==> config.mk <==
export PLATFORM = ihp-sg13g2
export DESIGN_NAME = vga_timing_gen
export DESIGN_NICKNAME = d
export VERILOG_FILES = /design/src/rtl/vga_timing_gen.sv
export SDC_FILE = /design/constraint.sdc
export NUM_CORES = 1
export LEC_CHECK = 0
export BUFFER_PORTS_ARGS = -buffer_cell sg13g2_buf_2
export CORE_MARGIN = 20
export CORE_UTILIZATION = 30
export DETAILED_ROUTE_END_ITERATION = 7
export GPL_ROUTABILITY_DRIVEN = 0
export GPL_TIMING_DRIVEN = 0
export PLACE_DENSITY = 0.48
export SLEW_MARGIN = 20
export SYNTH_ARGS = -nofsm -noshare
export SYNTH_HDL_FRONTEND = slang
export SYNTH_SLANG_ARGS = --single-unit
==> constraint.sdc <==
create_clock -name clk -period 3.4 [get_ports clk]
set_input_delay 0.34 -clock clk [delete_from_list [all_inputs] [get_ports clk]]
set_output_delay 0.34 -clock clk [all_outputs]
set_load 0.02 [all_outputs]
==> src/rtl/vga_timing_gen.sv <==
// Raster timing generator and pixel gate: emits pixel addresses, gates returned pixel data, and produces aligned sync/DE/start strobes.
// Latency: sync, DE, start strobes and pixel_out appear PIPE_LAT+1 cycles after the matching column_addr/row_addr.
// Backpressure: none; free-running at the pixel clock, and frame_sync re-phases the counters.
//
// Ports:
//   clk, rst (synchronous, active-low)      pixel clock and reset
//   frame_sync                              genlock pulse; loads FS_HLOAD/FS_VLOAD and applies a pending commit
//   column_addr, row_addr, addr_valid       raw raster position issued to the pixel source
//   pixel_in                                pixel data returned PIPE_LAT cycles after its address
//   pixel_out, de_out, hsync_out,           gated pixel data and timing outputs, all aligned to one another
//   vsync_out, frame_start, line_start
//   cfg_we, cfg_addr, cfg_wdata             shadow timing register writes (0..7 timing fields, 8 polarity)
//   cfg_commit, cfg_pending                 request and status of a shadow-to-active copy at the next frame boundary

module vga_timing_gen #(
   parameter int HBITS    = 12,
   parameter int VBITS    = 11,
   parameter int BPC      = 8,
   parameter int NCH      = 3,
   parameter int PIPE_LAT = 1,
   parameter int H_VIS    = 800,
   parameter int H_FP     = 40,
   parameter int H_SP     = 128,
   parameter int H_BP     = 88,
   parameter int V_VIS    = 600,
   parameter int V_FP     = 1,
   parameter int V_SP     = 4,
   parameter int V_BP     = 23,
   parameter bit HS_INV   = 1'b0,
   parameter bit VS_INV   = 1'b0,
   parameter int FS_HLOAD = H_VIS,
   parameter int FS_VLOAD = V_VIS
) (
   input  logic               clk,
   input  logic               rst,
   input  logic               frame_sync,
   output logic [HBITS-1:0]   column_addr,
   output logic [VBITS-1:0]   row_addr,
   output logic               addr_valid,
   input  logic [NCH*BPC-1:0] pixel_in,
   output logic [NCH*BPC-1:0] pixel_out,
   output logic               de_out,
   output logic               hsync_out,
   output logic               vsync_out,
   output logic               frame_start,
   output logic               line_start,
   input  logic               cfg_we,
   input  logic [3:0]         cfg_addr,
   input  logic [15:0]        cfg_wdata,
   input  logic               cfg_commit,
   output logic               cfg_pending
);

   typedef struct packed {
      logic [HBITS-1:0] hvis;
      logic [HBITS-1:0] hfp;
      logic [HBITS-1:0] hsp;
      logic [HBITS-1:0] hbp;
      logic [VBITS-1:0] vvis;
      logic [VBITS-1:0] vfp;
      logic [VBITS-1:0] vsp;
      logic [VBITS-1:0] vbp;
      logic             vs_inv;
      logic             hs_inv;
   } timing_t;

   typedef struct packed {
      logic hs;
      logic vs;
      logic de;
      logic sof;
      logic sol;
   } ctl_t;

   localparam timing_t TIM_DEF = {HBITS'(H_VIS), HBITS'(H_FP), HBITS'(H_SP), HBITS'(H_BP),
                                  VBITS'(V_VIS), VBITS'(V_FP), VBITS'(V_SP), VBITS'(V_BP),
                                  VS_INV, HS_INV};
   localparam logic [HBITS:0] H_ONE = (HBITS+1)'(1);
   localparam logic [VBITS:0] V_ONE = (VBITS+1)'(1);

   timing_t          act;
   timing_t          shd;
   logic [HBITS-1:0] hcnt;
   logic [VBITS-1:0] vcnt;

   // One extra bit so the running sums of the porch/sync fields do not wrap.
   logic [HBITS:0]   h_sync_start;
   logic [HBITS:0]   h_sync_end;
   logic [HBITS:0]   h_total;
   logic [VBITS:0]   v_sync_start;
   logic [VBITS:0]   v_sync_end;
   logic [VBITS:0]   v_total;
   logic             h_wrap;
   logic             v_wrap;
   logic             frame_end;
   logic             apply;
   ctl_t             raw;
   ctl_t             dly;
   logic             cfg_unused;

   // Only the low HBITS/VBITS of the write data are meaningful.
   assign cfg_unused = ^cfg_wdata;

   always_comb begin
      h_sync_start = {1'b0, act.hvis} + {1'b0, act.hfp};
      h_sync_end   = h_sync_start + {1'b0, act.hsp};
      h_total      = h_sync_end + {1'b0, act.hbp};
      v_sync_start = {1'b0, act.vvis} + {1'b0, act.vfp};
      v_sync_end   = v_sync_start + {1'b0, act.vsp};
      v_total      = v_sync_end + {1'b0, act.vbp};
   end

   assign h_wrap    = ({1'b0, hcnt} == (h_total - H_ONE));
   assign v_wrap    = ({1'b0, vcnt} == (v_total - V_ONE));
   assign frame_end = h_wrap & v_wrap;
   // Shadow is copied only at a frame boundary or on genlock, never mid-frame.
   assign apply     = cfg_pending & (frame_sync | frame_end);

   assign column_addr = hcnt;
   assign row_addr    = vcnt;
   assign addr_valid  = (hcnt < act.hvis) && (vcnt < act.vvis);

   // A zero-width sync field gives start == end, so the window is empty.
   assign raw.hs  = ({1'b0, hcnt} >= h_sync_start) && ({1'b0, hcnt} < h_sync_end);
   assign raw.vs  = ({1'b0, vcnt} >= v_sync_start) && ({1'b0, vcnt} < v_sync_end);
   assign raw.de  = addr_valid;
   assign raw.sof = addr_valid && (hcnt == '0) && (vcnt == '0);
   assign raw.sol = addr_valid && (hcnt == '0);

   // Raster counters, commit handshake and shadow/active timing registers.
   always_ff @(posedge clk) begin
      if (!rst) begin
         hcnt        <= '0;
         vcnt        <= '0;
         act         <= TIM_DEF;
         shd         <= TIM_DEF;
         cfg_pending <= 1'b0;
      end else begin
         if (frame_sync) begin
            hcnt <= HBITS'(FS_HLOAD);
            vcnt <= VBITS'(FS_VLOAD);
         end else if (h_wrap) begin
            hcnt <= '0;
            vcnt <= v_wrap ? '0 : vcnt + VBITS'(1);
         end else begin
            hcnt <= hcnt + HBITS'(1);
         end

         if (apply) begin
            act <= shd;
         end
         // A commit landing on the apply cycle stays pending for the next boundary.
         cfg_pending <= cfg_commit | (cfg_pending & ~apply);

         // A write on the apply cycle lands in shadow after the old value is copied.
         if (cfg_we) begin
            case (cfg_addr)
               4'd0:    shd.hvis <= cfg_wdata[HBITS-1:0];
               4'd1:    shd.hfp  <= cfg_wdata[HBITS-1:0];
               4'd2:    shd.hsp  <= cfg_wdata[HBITS-1:0];
               4'd3:    shd.hbp  <= cfg_wdata[HBITS-1:0];
               4'd4:    shd.vvis <= cfg_wdata[VBITS-1:0];
               4'd5:    shd.vfp  <= cfg_wdata[VBITS-1:0];
               4'd6:    shd.vsp  <= cfg_wdata[VBITS-1:0];
               4'd7:    shd.vbp  <= cfg_wdata[VBITS-1:0];
               4'd8: begin
                  shd.hs_inv <= cfg_wdata[0];
                  shd.vs_inv <= cfg_wdata[1];
               end
               default: ;
            endcase
         end
      end
   end

   // Delay line matching the pixel source latency.
   generate
      if (PIPE_LAT == 0) begin : g_no_dly
         assign dly = raw;
      end else begin : g_dly
         ctl_t pipe [PIPE_LAT];
         always_ff @(posedge clk) begin
            if (!rst) begin
               for (int i = 0; i < PIPE_LAT; i++) pipe[i] <= '0;
            end else begin
               pipe[0] <= raw;
               for (int i = 1; i < PIPE_LAT; i++) pipe[i] <= pipe[i-1];
            end
         end
         assign dly = pipe[PIPE_LAT-1];
      end
   endgenerate

   // Output stage; pixel_in is sampled on the cycle its delayed DE leaves the line.
   // Polarity uses the live active value, so a commit can flip it mid-pipeline.
   always_ff @(posedge clk) begin
      if (!rst) begin
         pixel_out   <= '0;
         de_out      <= 1'b0;
         hsync_out   <= HS_INV;
         vsync_out   <= VS_INV;
         frame_start <= 1'b0;
         line_start  <= 1'b0;
      end else begin
         pixel_out   <= dly.de ? pixel_in : '0;
         de_out      <= dly.de;
         hsync_out   <= dly.hs ^ act.hs_inv;
         vsync_out   <= dly.vs ^ act.vs_inv;
         frame_start <= dly.sof;
         line_start  <= dly.sol;
      end
   end

endmodule

* Yosys cells after proc, flatten, opt, wreduce, memory -nomap -nowiden
Memory sizes are Yosys's and may differ from the RTL's. Cells that the tools add are included. Widths: inputs -> output; s select.
Word-level totals: flip-flop bits (word level) 241, memory bits (writable) 5, input bits 49, word-level logic and storage cells 98, memories 1
Memory list:
- g_dly.pipe | depth 1, width 5, read ports 1, clocked after Yosys merged registers in 0, write ports 1, RTL line 181 | ctl_t pipe [PIPE_LAT];
Operators by class: add/sub/neg operators 10, order comparisons 6, equality and inequality tests 10, mux-type cells 9, bitwise gates (word level) 9, reduce and logical (&&, ||, !) cells 22
Operators by type and width (count):
- $mux 10 | 4
- $add 13x12->13 | 2
- $add 12x11->12 | 2
- $reduce_and 2->1 | 10
- $eq 4x3->1 const B | 4
- $add 12x12->13 | 1
- $eq 12x13->1 | 1
- $ge 12x13->1 | 1
- $lt 12x13->1 | 1
- $sub 13x1->13 const B | 1
- $add 11x11->12 | 1
- $add 12x1->12 const B | 1
- $eq 11x12->1 | 1
- $ge 11x12->1 | 1
- $logic_not 12->1 | 1
- $lt 11x12->1 | 1
- $lt 12x12->1 | 1
- $sub 12x1->12 const B | 1
- $add 11x1->11 const B | 1
- $logic_not 11->1 | 1
- $lt 11x11->1 | 1
- $mux 11 | 1
- $eq 4x2->1 const B | 2
- $logic_and 1x1->1 | 5
- 13 further kinds | 20

* Logic depth before layout (Yosys ltp)
Gate-level depths: netlist of the first run.
word-level depth 11, gate-level depth with buffers 31

* Worst setup path before layout of the first run
Ideal clock, no wire load.
path kind reg2reg, from register act[83] (netlist bit), to register act[92] (netlist bit), setup time 0.126 ns, data arrival time 3.285 ns, setup slack -0.011 ns, stages on the path, launching flop included 29, clock period less this slack 3.411 ns, cell sequence dfrbpq_1 > buf_16 > a22oi_1 > buf_4 > o21ai_1 > a221oi_1 > buf_4 > xor2_1 > a221oi_1 > or4_1 > nand4_1 > buf_4 > a22oi_1 > nor2_1 > xnor2_1 > and2_1 > nor4_2 > and4_1 > buf_8 > xnor2_1 > a22oi_1 > buf_4 > nor4_2 > a21o_2 > buf_8 > buf_16 > buf_16 > nand3_1 > a21oi_1
Between the ends: cells in the longest elaborated chain, start to end 8
RTL lines:
- start: declaration | RTL line 81 | timing_t act;
- start signal: assignment | RTL line 135 | act <= TIM_DEF;
- start signal: assignment | RTL line 150 | act <= shd;
- $add 12x12->13 | RTL line 105 | h_sync_start = {1'b0, act.hvis} + {1'b0, act.hfp};
- $add 13x12->13 | RTL line 106 | h_sync_end = h_sync_start + {1'b0, act.hsp};
- $add 13x12->13 | RTL line 107 | h_total = h_sync_end + {1'b0, act.hbp};
- $sub 13x1->13 | RTL line 113 | assign h_wrap = ({1'b0, hcnt} == (h_total - H_ONE));
- $eq 12x13->1 | RTL line 113
- $and 1x1->1 | RTL line 115 | assign frame_end = h_wrap & v_wrap;
- $or 1x1->1 | RTL line 117 | assign apply = cfg_pending & (frame_sync | frame_end);
- $and 1x1->1 | RTL line 117
No other way between the ends. A chain may end at the register's enable or synchronous reset.

* Worst setup path after layout of the first run
from register act[83] (netlist bit), to register act[70] (netlist bit)
Same word-level chain as after synthesis.

==> results of run 1 <==
## registers in the layout, indices dropped and copies added (netlist names)
register	flops
act	94
shd	94
pixel_out	24
column_addr	12
row_addr	11
g_dly.pipe	5
cfg_pending	1
de_out	1
frame_start	1
hsync_out	1
line_start	1
vsync_out	1
## worst paths after layout
| path | end | cells after the start | from | slack (ns) |
|---|---|---|---|---|
| worst max-delay path | act[70] | 32 | act[83] | -0.74 |
| worst min-delay path | pixel_out[3] | 2 | pixel_in[3] | 0.22 |
| worst max register to register | act[70] | 32 | act[83] | -0.74 |
| worst min register to register | line_start | 1 | g_dly.pipe[0][0] | 0.26 |
## synthesized netlist by cell type, types with 32 or more instances
master and count:
a221oi_1 44, nand2_1 187, a21oi_1 225, o21ai_1 237, a21o_1 37, a22oi_1 34
nand3_1 166, nand2b_1 80, dfrbpq_1 246, buf_1 227, inv_1 68, nor3_1 59
xnor2_1 124, buf_2 32, nor2_1 135, and2_1 88, xor2_1 41
## critical path, delay by kind of cell (launching register included)
| kind | cells | cell delay [ns] |
|---|---|---|
| and+or+nand+nor | 8 | 1.16 |
| buffers and inverters | 13 | 1.19 |
| AOI/OAI and AO/OA | 8 | 1.04 |
| DFF | 1 | 0.20 |
| xor gates and xnor gates | 3 | 0.40 |
## cell families (layout without fill, tap and decap cells)
family	after synthesis	in the layout
AOI/OAI and AO/OA	582	582
xor gates and xnor gates	165	165
buffers and inverters	369	727
DFF	246	246
muxes	29	29
other	1	246
and+or+nand+nor	890	890
## routing by layer
| metal | up-vias | GRT usage [%] | routed length, um |
|---|---|---|---|
| Metal1 | 8930 | - | - |
| Metal2 | 7752 | 17.9 | 40900 |
| Metal3 | 306 | 14.3 | 40700 |
| Metal4 | 4 | 0.160 | 2070 |
| Metal5 | - | 0 | 21 |
## power by group
part | internal [W] | switching (W)
Sequential | 0.00393 | 0.0000156
Combinational | 0.000360 | 0.000450
Clock | 0.00176 | 0.000930
## timing repair
action	CTS	global route
pin swaps	158	99
gates resized for setup	153	59
gates cloned	0	0
endpoints found under the hold margin	0	0
setup endpoints to repair	119	118
setup buffers	99	54
## placed cells by master, fill, tap and decap left out, drive strengths merged, types with 25 or more instances in the layout
cell type,n
nand3,166
a22oi,34
xor2,41
a21o,38
buf,658
dfrbpq,246
nand2,187
nor3,66
tiehi,246
mux2,29
nand2b,80
nor2b,25
and2,88
nor2,142
inv,69
xnor2,124
a221oi,44
a21oi,229
nor4,34
o21ai,237
## metrics by stage
stage	instances	util [%]	worst slack, ns	hold WS [ns]	total power (W)
after CTS	2848	37.2	-0.682	0.171	0.00742
final	2885	37.8	-0.740	0.218	0.00745
after global placement	2609	32.9	-0.623	0.254	0.00459
after global routing	2885	37.8	-1.06	0.169	0.00766
after floorplan	2527	-	0.0117	0.249	0.00442
after detailed placement	2727	33.7	-1.78	0.253	0.00463
## layout make-up
| cell class | count | share of cell area [%] |
|---|---|---|
| Clock inverter | 1 | 0.0183 |
| Sequential cell | 246 | 30.4 |
| Tie cell | 246 | 4.50 |
| Buffer | 289 | 7.47 |
| Clock buffer | 41 | 4.69 |
| Timing Repair Buffer | 328 | 9.45 |
| Multi-Input combinational cell | 1666 | 42.5 |
| Inverter | 68 | 0.934 |
==> run_results.csv, run 1 <==
group,metric,value,unit
status,outcome,"finished, violations left",
status,violations,"negative setup slack",
synthesis,synth_xor_xnor_area_share,7.49,%
clock_network,cts_sinks,246,
place,dpl.hpwl,67.1,mm
synthesis,synth_area_leaders,"dfrbpq_1 (38%), o21ai_1 (6.7%), a21oi_1 (6.4%)",
clock_network,cts_inserted_buffers,40,
clock_network,htreeDepth,3,
job,maxCapViolations,0,
sta,hold_viol,0,
clock_network,worst_setup_hold_path_clk_slew,0.02,ns
final_layout,area_delta_synth_final,23.9,%
sta,setup-tns-final,-76.27,ns
setup_path,critPathLaunchType,"flop",
synthesis,ys_warn_count,1,
clock_network,cts_hold_buf,0,
sta,post-route-period-util,122,%
setup_path,worst-endpoint-required,3.54,ns
place,port_buffers,82,
detailed_routing,routed_via_density,5.89,
synthesis,synthMuxAreaShare,1.64,%
detailed_routing,first_pass_iters,5,
synthesis,yosysTopAreaCell,"dfrbpq_1",
global_routing,grt_max_degree,9,
global_routing,grt_usage,8.00,%
setup_path,max_stage_delay,0.25,ns
synthesis,yosysSeqAreaShare,37.7,%
global_routing,grt.overflow.total,0,
floorplan,io_pins,103,
pwr,p_per_area,188,nW/um^2
synthesis,synth_comb_area_leader,"simple AND/OR/NAND/NOR gates",
synthesis,ys_seq_elements,246,
setup_path,slowest_stage,"and4_2",
global_routing,grt_pass1_wl,124,mm
final_layout,regArea,12100,um^2
pwr,p_leak,4280,nW
final_layout,diodes,0,
clock_network,clk_path_buf_depth,3,
floorplan,die_height,367,um
final_layout,drive_gt1_share,11.8,%
sta,fmaxAchievable,242,MHz
final_layout,nNetsFinal,2934,
final_layout,multi_input_area,16900,um^2
synthesis,synth_cell_types,38,
setup_path,crit_path_max_fanout,8,
sta,fin_crit,4.14,ns
setup_path,worst-setup-path-type,"reg -> reg",
floorplan,num_rows,85,
sta,tightest_slew,0.449,ns
detailed_routing,drt_iter0_markers,749,
floorplan,start_util,30.5,%
synthesis,syn_area_per_cell,14.0,um^2
clock_network,clk_latency,0.27,ns
synthesis,synth_compound_gate_area_share,17.9,%
floorplan,core,105000,um^2
clock_network,clockRootBuffer,"buf_16",
synthesis,ys.flop_type,"dfrbpq_1",
synthesis,synth_top_area_share,37.7,%
clock_network,tritoncts,"done",
sta,slew_viol_final,0,
sta,drv_fanout,0,
sta,finalSetupViolations,118,
setup_path,end_kind,"flop",
min_path,hold_class,"in -> reg",
place,dpl_cell_area,35400,um^2
synthesis,synthSimpleGateAreaFrac,24.8,%
final_layout,fill_cells,6840,
pwr,ir_worst_vdd,0.00592,V
floorplan,die_width,367,um
synthesis,synthCells,2282,
final_layout,design_area,39600,um^2
floorplan,tapCellCount,0,
setup_path,arrival,4.28,ns
floorplan,die_area,134000,um^2
detailed_routing,vias,17000,
sta,setup_ws,-0.740,ns
detailed_routing,drc,0,
global_routing,first_global_vias,17200,
synthesis,syn_area,32000,um^2
sta,skew,0.00976,ns
detailed_routing,wl,83.7,mm
sta,rsz0062_at_grt,"yes",
detailed_routing,ant_nets,0,
global_routing,antenna_found_initial,0,
sta,slew_headroom,82.1,%
detailed_routing,wire_per_inst,29.0,um
Note: power is estimated with default switching activity, not from simulation.
==> run 2: changes to the inputs <==
--- a/config.mk
+++ b/config.mk
@@ -5,6 +5,7 @@
 export SDC_FILE = /design/constraint.sdc
 export NUM_CORES = 1
 export LEC_CHECK = 0
+export ABC_AREA = 1
 export BUFFER_PORTS_ARGS = -buffer_cell sg13g2_buf_2
 export CORE_MARGIN = 20
 export CORE_UTILIZATION = 30
==> run 2 against run 1 <==
  * The flow still finishes with violations (negative setup slack)
  * Final cell count shrank 1.0%
  * Largest cell class unchanged
  * Die area shrank 8.6%
  * Global-route usage shrank 0.59 points
  * Sequential power grew 2%
  * Worst setup slack gained 0.68 ns
  * Clock skew shrank 0.00078 ns
  * Non-clock buffer count shrank 89
  * Utilization grew 0.59 points
  * Critical path depth grew 6
==> run_results.csv, run 2 <==
group,metric,value,unit
sta,tightest_slew,0.376,ns
detailed_routing,wire_per_inst,24.6,um
sta,post-route-period-util,102,%
setup_path,crit_path_max_fanout,8,
sta,whs,0.225,ns
sta,hold_viol,0,
final_layout,drive_gt1_share,17.4,%
sta,slew_viol_final,0,
global_routing,antenna_found_initial,0,
sta,finalSetupViolations,73,
floorplan,io_pins,103,
job,maxCapViolations,0,
setup_path,end_kind,"flop",
synthesis,synth_cell_types,34,
detailed_routing,drc,0,
synthesis,synth_area_leaders,"dfrbpq_1 (42%), nand2_1 (11%), nand3_1 (7.8%)",
min_path,hold_start,"pixel_in[1]",
clock_network,cts_inserted_buffers,40,
clock_network,clockRootBuffer,"buf_16",
final_layout,fill_cells,6203,
floorplan,die_height,350,um
final_layout,nNetsFinal,2905,
status,outcome,"finished, violations left",
synthesis,ys_seq_elements,246,
detailed_routing,ant_nets,0,
min_path,hold_class,"in -> reg",
setup_path,worst-setup-path-type,"reg -> reg",
final_layout,area_delta_synth_final,26.1,%
global_routing,grt_usage,7.41,%
global_routing,grt.overflow.total,0,
final_layout,final_cell_mix,"nand2_1 (384), buf_1 (333), inv_1 (270), nand3_1 (248), tiehi (246)",
floorplan,die_area,123000,um^2
floorplan,start_util,30.5,%
setup_path,slowest_stage,"dfrbpq_1",
setup_path,r2r-end,"act[40]",
final_layout,final_common_cell,"nand2_1",
min_path,holdPathStages,2,
setup_path,crit_top_cell,"nand3_1",
final_layout,diodes,0,
sta,rsz0062_at_grt,"yes",
sta,slew_headroom,85.0,%
detailed_routing,wl,70.3,mm
sta,skew,0.00897,ns
pwr,p_leak,3830,nW
final_layout,regArea,12100,um^2
place,port_buffers,86,
final_layout,finalCoreUtilization,38.4,%
synthesis,synth_top_area_share,41.7,%
place,dpl.hpwl,54.6,mm
detailed_routing,routed_via_density,5.19,
synthesis,yosys.cell_count.top_type,"nand2_1",
pwr,p_per_area,223,nW/um^2
final_layout,design_area,36400,um^2
synthesis,yosysTopAreaCell,"dfrbpq_1",
floorplan,die_width,350,um
clock_network,cts_sinks,246,
final_layout,multi_input_area,13900,um^2
final_layout,fin_cells,2856,
place,post-place-cells,2595,
synthesis,syn_area_per_cell,13.2,um^2
synthesis,ys.flop_type,"dfrbpq_1",
clock_network,worst_setup_hold_path_clk_slew,0.02,ns
clock_network,clk_path_buf_depth,3,
floorplan,num_rows,81,
place,dpl_cell_area,32000,um^2
setup_path,timing.rr.start,"act[36]",
floorplan,tapCellCount,0,
setup_path,max_stage_delay,0.18,ns
synthesis,ys_warn_count,1,
sta,drv_fanout,0,
clock_network,tritoncts,"done",
synthesis,synth_common_cells,"nand2_1 (423), inv_1 (274), nand3_1 (248)",
detailed_routing,vias,14800,
sta,fmaxAchievable,289,MHz
synthesis,syn_area,28900,um^2
global_routing,first_global_vias,15200,
global_routing,grt_pass1_wl,104,mm
synthesis,yosysSeqAreaShare,41.7,%
setup_path,reg2reg_setup_slack,-0.06,ns
setup_path,worst-endpoint-required,3.54,ns
sta,setup_ws,-0.0573,ns
setup_path,arrival,3.60,ns
setup_path,critPathLaunchType,"flop",
final_layout,top_regs,"act: 94 flops, shd: 94 flops, pixel_out: 24 flops",
synthesis,synthCells,2191,
clock_network,clk_latency,0.27,ns
clock_network,htreeDepth,3,
min_path,whs_endpoint,"pixel_out[1]",
pwr,ir_worst_vdd,0.00547,V
sta,setup-tns-final,-2.51,ns
sta,fin_crit,3.46,ns
floorplan,core,94900,um^2
status,violations,"negative setup slack",
global_routing,grt_max_degree,9,
detailed_routing,first_pass_iters,5,
detailed_routing,drt_iter0_markers,610,
setup_path,rr_worst_depth,38,
## run 2: cell count changes after synthesis, moves of 84 or more
cell	previous run	this run
and2_1	88	4
o21ai_1	237	128
nand2_1	187	423
inv_1	68	274
nor2_2	7	103
buf_1	227	89
## run 2: worst max-delay path, delay by kind of cell, from the launching register on
family	cells	cell delay, ns
xor+xnor	2	0.19
compound gates	2	0.25
simple gates	21	1.56
buf+inv	13	1.17
flops	1	0.18
## run 2: through the flow
stage | power [W] | setup WS (ns)
5_1_grt | 0.00845 | -0.401
4_1_cts | 0.00810 | -0.0187
6_report | 0.00812 | -0.0573
2_1_floorplan | 0.00499 | 0.555
3_3_place_gp | 0.00523 | -0.0832
3_5_place_dp | 0.00527 | -1.39
## run 2: worst max path at each step
stage,start,endpoint,slack (ns),cells after the start
global placement,act[35],act[43],-0.08,31
finish,act[36],act[40],-0.06,38
global route,act[36],act[35],-0.40,39
detailed placement,act[82],act[48],-1.39,38
CTS,act[36],act[40],-0.02,35
floorplan,act[35],act[35],0.56,35
## run 2: kinds of logic (layout without fill, tap and decap cells)
logic type,Yosys count,count (layout),synth area share (%)
DFF,246,246,41.7
AOI/OAI and AO/OA,312,312,10.2
buffers and inverters,430,850,11.2
other,1,246,0.0251
xor gates and xnor gates,72,72,3.61
and+or+nand+nor,1130,1130,33.2
## run 2: per-layer routing
layer	global-route usage, %	up-vias	wire (um)
Metal4	0.290	0	1920
Metal2	16.7	6402	34800
Metal5	0	-	0
Metal3	13.0	222	33600
Metal1	-	8201	-
## run 2: layout make-up
| class | count | share of cell area (%) |
|---|---|---|
| multi-input combinational | 1514 | 38.1 |
| sequential | 246 | 33.1 |
| timing repair buffer | 384 | 9.88 |
| clock buffer | 41 | 5.10 |
| tie | 246 | 4.90 |
| buffer | 144 | 4.66 |
| inverter | 280 | 4.24 |
| clock inverter | 1 | 0.0199 |
## run 2: what timing repair did
| action | in CTS | in global routing |
|---|---|---|
| gates resized for setup | 96 | 83 |
| hold buffers | 0 | 0 |
| setup buffers | 209 | 44 |
| pin swaps | 86 | 56 |
| endpoints found under the setup margin | 100 | 118 |
## run 2: where the power goes
part	switching [W]	internal (W)	total (W)
clock	0.000925	0.00176	0.00269
sequential	0.0000401	0.00398	0.00402
combinational	0.000828	0.000582	0.00141
total	0.00179	0.00632	0.00812
